$ cat config.mk
export PLATFORM = ihp-sg13g2
export DESIGN_NAME = bullet_scheduler
export DESIGN_NICKNAME = d
export VERILOG_FILES = /design/src/rtl/gamecontrol_pkg.sv /design/src/rtl/slot_picker.sv /design/src/rtl/bullet_scheduler.sv
export SDC_FILE = /design/constraint.sdc
export NUM_CORES = 1
export LEC_CHECK = 0
export BUFFER_PORTS_ARGS = -buffer_cell sg13g2_buf_4
export CAP_MARGIN = 20
export CORE_MARGIN = 30
export CORE_UTILIZATION = 39
export CTS_BUF_LIST = sg13g2_buf_4 sg13g2_buf_8
export DETAILED_ROUTE_END_ITERATION = 8
export GPL_ROUTABILITY_DRIVEN = 0
export PLACE_DENSITY_LB_ADDON = 0.1
export SLEW_MARGIN = 15
export SYNTH_ARGS = -nofsm -noshare
export SYNTH_HDL_FRONTEND = slang
export SYNTH_SLANG_ARGS = --single-unit
$ cat constraint.sdc
create_clock -name clock -period 1.55 [get_ports clock]
set_clock_uncertainty 0.1 [all_clocks]
set_input_delay 0.0775 -clock clock [delete_from_list [all_inputs] [get_ports clock]]
set_output_delay 0.0775 -clock clock [all_outputs]
set_load 0.1 [all_outputs]
$ cat src/rtl/gamecontrol_pkg.sv
// Shared game-control definitions: scheduler states, playfield extents and coordinate widths.
package gamecontrol_pkg;

    localparam int HOR_FIELD = 1279;
    localparam int VER_FIELD = 1023;
    localparam int X_W       = 12;
    localparam int Y_W       = 11;

    typedef enum logic [1:0] {
        IDLE     = 2'd0,
        ARMED    = 2'd1,
        SPAWN    = 2'd2,
        COOLDOWN = 2'd3
    } sched_state_t;

endpackage

$ cat src/rtl/slot_picker.sv
// Lowest-index free-slot priority encoder over the bullet occupancy vector.
module slot_picker #(
    parameter int NUM_SLOTS = 8,
    parameter int SLOT_W    = 3
) (
    input  logic [NUM_SLOTS-1:0] busy,
    output logic                 free_any,
    output logic [SLOT_W-1:0]    free_idx
);

    // Scan high to low so the last hit, the lowest free index, wins.
    always_comb begin
        free_any = 1'b0;
        free_idx = '0;
        for (int i = NUM_SLOTS - 1; i >= 0; i--) begin
            if (!busy[i]) begin
                free_any = 1'b1;
                free_idx = SLOT_W'(i);
            end
        end
    end

endmodule

$ cat src/rtl/bullet_scheduler.sv
// Frame-synchronous bullet scheduler: one fire request at a time, allocated on calc,
// spawned into the lowest free slot, followed by a per-frame cooldown.
module bullet_scheduler
    import gamecontrol_pkg::*;
#(
    parameter int NUM_SLOTS       = 8,
    parameter int SLOT_W          = 3,
    parameter int COOLDOWN_FRAMES = 10,
    parameter int HOR_FIELD       = gamecontrol_pkg::HOR_FIELD,
    parameter int X_OFFSET        = 32,
    parameter int Y_OFFSET        = 8
) (
    input  logic                 clock,
    input  logic                 reset,
    input  logic                 fire,
    input  logic [11:0]          ship_x,
    input  logic [10:0]          ship_y,
    input  logic                 calc,
    input  logic [NUM_SLOTS-1:0] slot_release,
    output logic                 spawn_valid,
    output logic [SLOT_W-1:0]    spawn_slot,
    output logic [11:0]          spawn_x,
    output logic [10:0]          spawn_y,
    output logic [NUM_SLOTS-1:0] slot_busy,
    output logic                 pending,
    output logic [15:0]          shots_fired
);

    sched_state_t state, state_next;
    logic [7:0]   cool_cnt, cool_next;
    logic         fire_s1, fire_s2, fire_s3;
    logic         fire_rise;
    logic         free_any;
    logic [SLOT_W-1:0]    free_idx;
    logic                 capture;
    logic [12:0]          x_sum;
    logic [11:0]          x_launch;
    logic [10:0]          y_launch;
    logic [NUM_SLOTS-1:0] set_mask;
    logic [NUM_SLOTS-1:0] busy_next;

    // fire is asynchronous: two flops to resolve, a third to find the rising edge.
    always_ff @(posedge clock) begin
        if (reset) begin
            fire_s1 <= 1'b0;
            fire_s2 <= 1'b0;
            fire_s3 <= 1'b0;
        end else begin
            fire_s1 <= fire;
            fire_s2 <= fire_s1;
            fire_s3 <= fire_s2;
        end
    end

    assign fire_rise = fire_s2 & ~fire_s3;

    slot_picker #(
        .NUM_SLOTS(NUM_SLOTS),
        .SLOT_W   (SLOT_W)
    ) u_picker (
        .busy    (slot_busy),
        .free_any(free_any),
        .free_idx(free_idx)
    );

    assign x_sum    = {1'b0, ship_x} + 13'(X_OFFSET);
    assign x_launch = (x_sum > 13'(HOR_FIELD)) ? 12'(HOR_FIELD) : x_sum[11:0];
    assign y_launch = (ship_y < 11'(Y_OFFSET)) ? 11'd0 : ship_y - 11'(Y_OFFSET);

    assign capture = (state == ARMED) && calc && free_any;

    always_comb begin
        state_next = state;
        cool_next  = cool_cnt;
        case (state)
            IDLE: begin
                if (fire_rise) state_next = ARMED;
            end
            ARMED: begin
                if (capture) state_next = SPAWN;
            end
            SPAWN: begin
                cool_next  = 8'(COOLDOWN_FRAMES);
                state_next = (COOLDOWN_FRAMES == 0) ? IDLE : COOLDOWN;
            end
            COOLDOWN: begin
                if (calc) begin
                    cool_next = cool_cnt - 8'd1;
                    if (cool_cnt <= 8'd1) state_next = IDLE;
                end
            end
            default: state_next = IDLE;
        endcase
    end

    // A set in the spawn cycle is applied after the release mask so a conflicting release loses.
    always_comb begin
        set_mask = '0;
        if (state == SPAWN) set_mask = NUM_SLOTS'(1) << spawn_slot;
        busy_next = (slot_busy & ~slot_release) | set_mask;
    end

    always_ff @(posedge clock) begin
        if (reset) begin
            state       <= IDLE;
            cool_cnt    <= '0;
            spawn_slot  <= '0;
            spawn_x     <= '0;
            spawn_y     <= '0;
            slot_busy   <= '0;
            shots_fired <= '0;
        end else begin
            state     <= state_next;
            cool_cnt  <= cool_next;
            slot_busy <= busy_next;
            if (capture) begin
                spawn_slot <= free_idx;
                spawn_x    <= x_launch;
                spawn_y    <= y_launch;
            end
            if (state == SPAWN) shots_fired <= shots_fired + 16'd1;
        end
    end

    assign spawn_valid = (state == SPAWN);
    assign pending     = (state == ARMED);

endmodule

==> flow_summary.json, run 1 <==
{
  "crit_path_max_fanout": 5,
  "peakVddDrop_mv": 5.00,
  "p_total_uw": 3880,
  "synth-seq-cells": 62,
  "critPathTopFamily": "buffers and inverters",
  "ys_top_cells_by_area": "dfrbpq_1 53%, a21oi_1 5.5%, nor2_1 4.7%, nand3_1 4.3%, o21ai_1 4.3%",
  "synth.distinct_cells": 33,
  "min-delay-path-class": "primary input to flop",
  "cts_tree": "built",
  "min_from": "ship_x[8]",
  "place_hpwl_um": 10000,
  "critical_path_class": "primary input to flop",
  "period_share_pct": 95.7,
  "finalSetupViolCount": 0,
  "worst_slew_margin_rel_pct": 86.5,
  "numCtsBuffers": 17,
  "syn_area_per_cell_um2": 16.4,
  "die_x_um": 181,
  "drv_cap": 0,
  "first_pass_iters": 4,
  "cts.htree.levels": 4,
  "tightest_slew_ps": 339,
  "cts_max_path_buffers": 2,
  "clkSinkCount": 62,
  "netlist.area_leader.share_pct": 53.0,
  "hold_violations": 0,
  "drive_gt1_share_pct": 18.7,
  "die_area_um2": 32800,
  "critical_path_buf_inv_count": 4,
  "post-route-util_pct": 58.3,
  "yosys.area.top_type": "dfrbpq_1",
  "grtUsageTotal_pct": 5.36,
  "grt_pass1_wl_um": 20100,
  "dp.cells": 503,
  "drt-initial-drc-count": 98,
  "status": "complete, but fails checks",
  "setup.worst_path.start": "ship_y[4]",
  "antenna_found_initial": 0,
  "cp_common_cell": "dlygate4sd3_1",
  "initial_core_util_pct": 39.2,
  "whs_ps": 52.7,
  "rsz0062_at_grt": "no",
  "netlist_instances": 349,
  "row_count": 32,
  "critPathRequiredTime_ps": 1650,
  "drt-total-wl_um": 12800,
  "nets": 602,
  "io_buffers": 85,
  "setup_tns_ps": 0,
  "ys_seq_area_share_pct": 53.0,
  "fanout_violations": 1,
  "reg2reg_from": "slot_busy[5]$_SDFF_PP0_",
  "synth-main-ff-cell": "dfrbpq_1",
  "n_antenna_cell": 0,
  "area_growth_pct": 48.7,
  "grt_max_degree": 17,
  "io_pins": 87,
  "clk_latency_ps": 330,
  "tap_cells": 0,
  "via_count": 2911,
  "netlist_area_um2": 5730,
  "coreArea_um2": 14600,
  "via_per_inst": 5.13,
  "slew_viol_final": 0,
  "fin_crit_ps": 1480,
  "worstSetupStartpointType": "primary input",
  "fp.dieH_um": 181,
  "final_cells": 567,
  "yosys_warnings": 1,
  "cts.reportedPaths.clkPinSlew_ps": 30,
  "max_stage_delay_ps": 380,
  "fmax_ghz": 0.674,
  "wire_per_inst_um": 22.5,
  "cts_root_buf": "buf_4",
  "grt-ovfl-total": 0,
  "ant_nets": 0,
  "crit_chain": "dlygate4sd3_1 -> buf_4 -> nor4_1 -> buf_1 -> nor2b_1 -> xnor2_1 -> dlygate4sd3_1 -> o21ai_1",
  "power_density_nw_per_um2": 455,
  "slowest_stage": "dlygate4sd3_1",
  "leakage_uw": 0.444,
  "route.detailed.drc": 0,
  "failed_checks": "max-fanout violations",
  "critPathCaptureType": "flop",
  "cp.arrival_ps": 1580,
  "grt_pass1_vias": 3072
}
==> per-stage QoR <==
step | instance area, um2 | worst slack, ps
floorplan | 6170 | 36.4
global placement | 7420 | 282
detailed placement | 7420 | 239
CTS | 8480 | 29.9
global route | 8530 | 7.08
finish | 8530 | 66.5
==> Yosys cell counts, types with 2 or more instances <==
cell / n
dfrbpq_1: 62
nor2_1: 37
a21oi_1: 35
nand3_1: 27
o21ai_1: 27
nand2_1: 23
inv_1: 21
nor2b_1: 14
buf_1: 12
nand4_1: 10
nor3_1: 9
xnor2_1: 8
xor2_1: 8
a22oi_1: 7
nand2b_1: 7
and2_1: 6
nand3b_1: 6
and4_1: 5
mux2_1: 5
a21o_1: 3
and3_1: 3
buf_8: 2
or3_1: 2
==> repair_timing <==
action                                  in CTS  in global routing
gates resized for setup                      0                  0
hold endpoints to repair                    52                  0
hold buffers                                40                  0
setup buffers                                0                  5
endpoints found under the setup margin       0                  2
==> registers in the layout, summed over array words and instances (netlist names) <==
name         flops
spawn_x         11
state            2
spawn_y         11
fire_s1          1
slot_busy        8
fire_s2          1
shots_fired     16
spawn_slot       3
cool_cnt         8
fire_s3          1
==> power breakdown <==
group | internal (uW) | switching (uW)
clock network | 779 | 434
registers | 2220 | 18.3
logic | 178 | 252
total | 3180 | 704
==> cell families (layout without fill, tap and decap cells) <==
| logic type | after synthesis | count (layout) | synth area share, % |
|---|---|---|---|
| and+or+nand+nor | 153 | 153 | 24.1 |
| AOI/OAI and AO/OA | 74 | 74 | 12.3 |
| DFF | 62 | 62 | 53.0 |
| buffers and inverters | 37 | 194 | 4.75 |
| xor gates and xnor gates | 16 | 16 | 4.05 |
| muxes | 5 | 5 | 1.58 |
| other | 2 | 63 | 0.253 |
==> tightest hold or removal path: stages <==
cell and delay [ps]:
buf_4 60, nand4_1 70, xnor2_1 100, nor2_1 40
a21o_1 110
==> layout by cell type, fill, tap and decap left out, types with 8 or more instances in the layout <==
cell type / synthesis / layout
a21oi_1: 35 / 35
buf_1: 12 / 27
buf_4: 1 / 87
buf_8: 2 / 16
dfrbpq_1: 62 / 62
dlygate4sd3_1: 0 / 40
inv_1: 21 / 23
nand2_1: 23 / 23
nand3_1: 27 / 27
nand4_1: 10 / 10
nor2_1: 37 / 37
nor2b_1: 14 / 14
nor3_1: 9 / 9
o21ai_1: 27 / 27
tiehi: 1 / 62
xnor2_1: 8 / 8
xor2_1: 8 / 8
==> metal layers <==
layer	GRT usage, %	up-vias	wire [um]
Metal5	0	-	0
Metal4	0	0	231
Metal3	8.30	30	5360
Metal2	13.7	1259	7180
Metal1	-	1622	-
==> layout make-up <==
type	instances	area (um2)
multi-input combinational	248	2410
timing repair buffer	154	2110
clock inverter	2	10.9
inverter	21	114
tie	63	457
clock buffer	17	392
fill	786	6110
sequential	62	3040
==> final timing paths <==
check / to / slack (ps) / depth (start not counted)
worst min register to register: fire_s2$_SDFF_PP0_ / 160 / 1
worst min-delay path: spawn_x[9]$_SDFFE_PP0P_ / 50 / 5
worst max register to register: spawn_x[9]$_SDFFE_PP0P_ / 70 / 5
worst max-delay path: spawn_y[8]$_SDFFE_PP0P_ / 70 / 8
No activity file was read; power rests on OpenSTA's default activity.
==> run 2: changes to the inputs <==
BUFFER_PORTS_ARGS = -buffer_cell sg13g2_buf_2   (was -buffer_cell sg13g2_buf_4)
==> run 2 against run 1 <==
Net effect: the flow still finishes with violations (max-fanout violations); sequential power about the same; fmax increased by 3.8%; sequential share of layout area increased by 2.3 points; clock power about the same; non-clock buffer count decreased by 5; utilization decreased by 3.5 points; first-iteration DRC count decreased by 2.0%; largest power group unchanged.
==> flow_summary.json, run 2 (same netlist as run 1, synthesis figures left out) <==
{
  "final_cells": 562,
  "initial_core_util_pct": 39.2,
  "wl_metal2_um": 7320,
  "drive_gt1_share_pct": 18.7,
  "crit_chain": "dlygate4sd3_1 -> buf_2 -> nor4_2 -> buf_1 -> nor2b_1 -> xnor2_1 -> dlygate4sd3_1 -> o21ai_1",
  "cts.reportedPaths.clkPinSlew_ps": 30,
  "grt_pass1_wl_um": 20500,
  "grt_pass1_vias": 3054,
  "grt_max_degree": 17,
  "top_layer_used": "Metal4",
  "via_per_inst": 5.18,
  "grtUsageTotal_pct": 5.49,
  "n_antenna_cell": 0,
  "row_count": 32,
  "wire_per_inst_um": 23.0,
  "cp_num_cells": 8,
  "layout_common_cells": "84 x buf_2, 62 x dfrbpq_1, 62 x tiehi, 38 x dlygate4sd3_1, 37 x nor2_1",
  "min_from": "fire_s1$_SDFF_PP0_",
  "critPathTopFamily": "buffers and inverters",
  "fin_crit_ps": 1430,
  "failed_checks": "max-fanout violations",
  "critical_path_class": "primary input to flop",
  "switching_power_uw": 704,
  "numCtsBuffers": 17,
  "reg2reg_depth": 6,
  "critPathCaptureType": "flop",
  "leakage_uw": 0.453,
  "status": "complete, but fails checks",
  "largest_reg_flops": 16,
  "setup.worst_path.start": "ship_y[4]",
  "power_switching_share_pct": 18.3,
  "first_pass_iters": 4,
  "cts.htree.levels": 4,
  "slew_viol_final": 0,
  "clkSinkCount": 62,
  "die_x_um": 181,
  "die_area_um2": 32800,
  "rsz0062_at_grt": "no",
  "peakVddDrop_mv": 6.79,
  "fmax_ghz": 0.700,
  "ant_nets": 0,
  "cts_tree": "built",
  "dp.cells": 505,
  "combinationalPowerShare_pct": 10.2,
  "via_count": 2912,
  "p_seq_share_pct": 58.2,
  "cts_root_buf": "buf_4",
  "tightest_slew_ps": 313,
  "reg2reg_from": "slot_busy[1]$_SDFF_PP0_",
  "setup_tns_ps": 0,
  "clk_latency_ps": 330,
  "crit_path_max_fanout": 5,
  "grt-ovfl-total": 0,
  "critPathRequiredTime_ps": 1650,
  "tap_cells": 0,
  "io_buffers": 85,
  "routed-wl-metal4_um": 284,
  "worstSetupStartpointType": "primary input",
  "final_common_cell": "buf_2",
  "finalSetupViolCount": 0,
  "power_density_nw_per_um2": 480,
  "coreArea_um2": 14600,
  "period_share_pct": 92.2,
  "reg_top3": "shots_fired: 16 flops, spawn_x: 11 flops, spawn_y: 11 flops",
  "area_growth_pct": 39.9,
  "drt-initial-drc-count": 96,
  "fin_area_um2": 8020,
  "antenna_found_initial": 0,
  "fp.dieH_um": 181,
  "p_int_uw": 3140,
  "cts_max_path_buffers": 2,
  "clkPwrFrac_pct": 31.7,
  "hold_path_depth": 1,
  "slowest_stage": "dlygate4sd3_1",
  "drv_cap": 0,
  "max_stage_delay_ps": 380,
  "dr_wl_metal3_um": 5320,
  "min-delay-path-class": "flop to flop",
  "worst_slew_margin_rel_pct": 87.5,
  "hold_violations": 0,
  "drt-total-wl_um": 12900,
  "route.detailed.drc": 0,
  "fanout_violations": 1,
  "io_pins": 87,
  "place_hpwl_um": 10000,
  "nets": 597,
  "cp.arrival_ps": 1530,
  "largest_register": "shots_fired",
  "critical_path_buf_inv_count": 4,
  "placed_area_um2": 6980,
  "cp_common_cell": "dlygate4sd3_1"
}
## run 2: worst paths after layout
check                                 end  slack [ps]
setup reg to reg  spawn_y[7]$_SDFFE_PP0P_         170
setup / recovery  spawn_y[8]$_SDFFE_PP0P_         120
hold reg to reg        fire_s2$_SDFF_PP0_         160
hold / removal         fire_s2$_SDFF_PP0_         160
## run 2: power by group through the flow
stage,combinational [uW],clock [uW],sequential [uW]
after global placement,331,0,2260
final,392,1220,2240
after global routing,426,1330,2240
after floorplan,143,0,2350
after CTS,391,1260,2240
after detailed placement,331,0,2260
## run 2: through the flow
step	utilization [%]	hold WS, ps	setup slack, ps	total power, uW
floorplan	-	49.3	36.4	2490
global placement	47.7	132	206	2590
detailed placement	47.7	134	174	2590
CTS	54.7	157	65.4	3890
global route	54.8	153	33.0	3990
finish	54.8	158	121	3850
## run 2: area by class of cell
cell class,instances,area (um2)
fillers,859,6620
flip-flops and latches,62,3040
multi-input cells,248,2420
repair buffers,149,1590
tie cells,63,457
clock buffers,17,392
inverters,21,114
clock inverters,2,10.9
## run 2: what timing repair did
| action | 4_1_cts | 5_1_grt |
|---|---|---|
| hold buffers | 38 | 0 |
| setup buffers | 0 | 0 |
| gates resized for setup | 0 | 2 |
| endpoints found under the setup margin | 0 | 2 |
| hold endpoints to repair | 41 | 0 |
## run 2: worst reg2reg max path, stage delays in order, from the launching register on
cell	delay [ps]
dfrbpq_1	220
and4_1	220
a21o_1	200
buf_1	190
buf_1	170
nand2_1	80
a21oi_1	60
## run 2: layer usage
layer	up-vias	track usage [%]
Metal1	1612	-
Metal4	0	0.253
Metal3	39	8.02
Metal5	-	0
Metal2	1261	14.4
==> run 3: changes to the inputs <==
--- a/config.mk
+++ b/config.mk
@@ -13,4 +13,5 @@
 export DETAILED_ROUTE_END_ITERATION = 8
 export GPL_ROUTABILITY_DRIVEN = 0
+export GPL_TIMING_DRIVEN = 0
 export PLACE_DENSITY_LB_ADDON = 0.1
 export SLEW_MARGIN = 15
==> constraint.sdc (replaced) <==
create_clock -name clock -period 1.55 [get_ports clock]
set_clock_uncertainty 0.1 [all_clocks]
set_input_delay 0.2325 -clock clock [delete_from_list [all_inputs] [get_ports clock]]
set_output_delay 0.2325 -clock clock [all_outputs]
set_load 0.1 [all_outputs]
==> run 3 against run 2 <==
Net effect: the run still ends with max-fanout violations unresolved; worst hold slack worse by 130 ps; sequential share of layout area is 1.1 points higher; non-clock buffer count is 12 lower; highest routed layer unchanged.
==> flow_summary.json, run 3 (same netlist as run 1, synthesis figures left out) <==
{
  "status": "complete, but fails checks",
  "failed_checks": "max-fanout violations",
  "place_hpwl_um": 10800,
  "numCtsBuffers": 17,
  "finalSetupViolCount": 0,
  "hold_path_depth": 4,
  "reg2reg_from": "slot_busy[1]$_SDFF_PP0_",
  "drt-total-wl_um": 13700,
  "wl_metal2_um": 7900,
  "dr_wl_metal3_um": 5680,
  "area_growth_pct": 35.9,
  "reg2reg_depth": 8,
  "busiest_layer": "Metal2",
  "cts_tree": "built",
  "cts.htree.levels": 4,
  "grt-ovfl-total": 0,
  "fanout_violations": 1,
  "nets": 585,
  "fin_crit_ps": 1440,
  "hold_violations": 0,
  "io_buffers": 85,
  "clk_latency_ps": 330,
  "drt-initial-drc-count": 80,
  "cts_max_path_buffers": 2,
  "whs_endpoint": "slot_busy[4]$_SDFF_PP0_",
  "fp.dieH_um": 181,
  "p_total_uw": 3850,
  "final_common_cell": "buf_2",
  "post-place-ws_ps": -188,
  "route.detailed.drc": 0,
  "cp.arrival_ps": 1550,
  "via_count": 2888,
  "worst_slew_margin_rel_pct": 79.0,
  "grt_pass1_vias": 3082,
  "cts_root_buf": "buf_4",
  "cts.reportedPaths.clkPinSlew_ps": 30,
  "layout_setup_ws_ps": 106,
  "worstSetupStartpointType": "flop",
  "fin_area_um2": 7790,
  "via_per_inst": 5.25,
  "timing.rr.end": "spawn_y[8]$_SDFFE_PP0P_",
  "io_pins": 87,
  "tightest_slew_ps": 528,
  "routed-wl-metal4_um": 75,
  "wire_per_inst_um": 24.8,
  "grt_util_metal2_pct": 14.5,
  "antenna_found_initial": 0,
  "min-delay-path-class": "primary input to flop",
  "min_from": "slot_release[4]",
  "critPathCaptureType": "flop",
  "largest_reg_flops": 16,
  "crit_path_max_fanout": 8,
  "placed_area_um2": 7070,
  "reg2reg_slack_ps": 110,
  "first_pass_iters": 4,
  "critPathRequiredTime_ps": 1650,
  "initial_core_util_pct": 39.2,
  "tap_cells": 0,
  "die_area_um2": 32800,
  "drv_cap": 0,
  "row_count": 32,
  "power_density_nw_per_um2": 494,
  "grt_max_degree": 17,
  "use_metal4_pct": 0,
  "layout_common_cells": "89 x buf_2, 62 x tiehi, 61 x dfrbpq_1, 37 x nor2_1, 35 x a21oi_1",
  "period_share_pct": 93.2,
  "n_antenna_cell": 0,
  "ant_nets": 0,
  "slew_viol_final": 0,
  "metal3_usage_pct": 8.73,
  "largest_register": "shots_fired",
  "fmax_ghz": 0.692,
  "grtUsageTotal_pct": 5.66,
  "rsz0062_at_grt": "no",
  "drive_gt1_share_pct": 22.0,
  "grt_pass1_wl_um": 21000,
  "die_x_um": 181,
  "coreArea_um2": 14600,
  "peakVddDrop_mv": 4.27,
  "critical_path_class": "flop to flop",
  "leakage_uw": 0.467,
  "reg_top3": "shots_fired: 16 flops, spawn_x: 11 flops, spawn_y: 11 flops",
  "clkSinkCount": 62
}
[run 3: critical path, cell delays in order (launching register included)]
cell and delay, ps:
dfrbpq_1 240, and4_1 230, a21o_1 120, buf_4 90, buf_2 130, buf_2 130, buf_4 130, nand3_1 90
o21ai_1 50
[run 3: how the worst max path moves through the flow]
stage	startpoint	endpoint	slack, ps
3_3_place_gp	calc	spawn_x[9]$_SDFFE_PP0P_	80
3_5_place_dp	state[0]$_SDFFE_PP0P_	spawn_y[3]$_SDFFE_PP0P_	-190
5_1_grt	slot_busy[1]$_SDFF_PP0_	spawn_y[8]$_SDFFE_PP0P_	2
2_1_floorplan	shots_fired[1]$_SDFFE_PP0P_	shots_fired[15]$_SDFFE_PP0P_	40
4_1_cts	state[0]$_SDFFE_PP0P_	spawn_y[3]$_SDFFE_PP0P_	7
6_report	slot_busy[1]$_SDFF_PP0_	spawn_y[8]$_SDFFE_PP0P_	110
[run 3: cell type report]
| class | count | area, um2 |
|---|---|---|
| Buffer | 16 | 160 |
| Clock buffer | 17 | 392 |
| Clock inverter | 2 | 10.9 |
| Fill cell | 856 | 6840 |
| Inverter | 21 | 116 |
| Multi-Input combinational cell | 248 | 2420 |
| Sequential cell | 62 | 3040 |
| Tie cell | 63 | 457 |
| Timing Repair Buffer | 121 | 1200 |
[run 3: timing repair]
item | CTS | global route
pin swaps | 2 | 0
hold endpoints to repair | 13 | 0
gates resized for setup | 8 | 10
endpoints found under the setup margin | 29 | 29
cloned | 0 | 0
hold buffers | 13 | 0
setup buffers | 6 | 0
[run 3: report_power, final]
part / total [uW] / switching, uW / internal (uW)
combinational: 380 / 255 / 125
sequential: 2240 / 17.0 / 2220
clock: 1230 / 454 / 780
[run 3: routing by layer]
layer | vias to the layer above | part of all wire [%]
Metal4 | 0 | 0.55
Metal2 | 1260 | 58
Metal1 | 1597 | -
Metal5 | - | 0
Metal3 | 31 | 42
[run 3: through the flow]
stage	utilization [%]	setup TNS, ps	hold slack, ps	cells
after floorplan	-	0	146	410
after global placement	47.5	0	154	495
after detailed placement	48.3	-3370	152	512
after CTS	53.0	0	17.1	550
after global routing	53.2	0	14.2	550
final	53.2	0	27.4	550
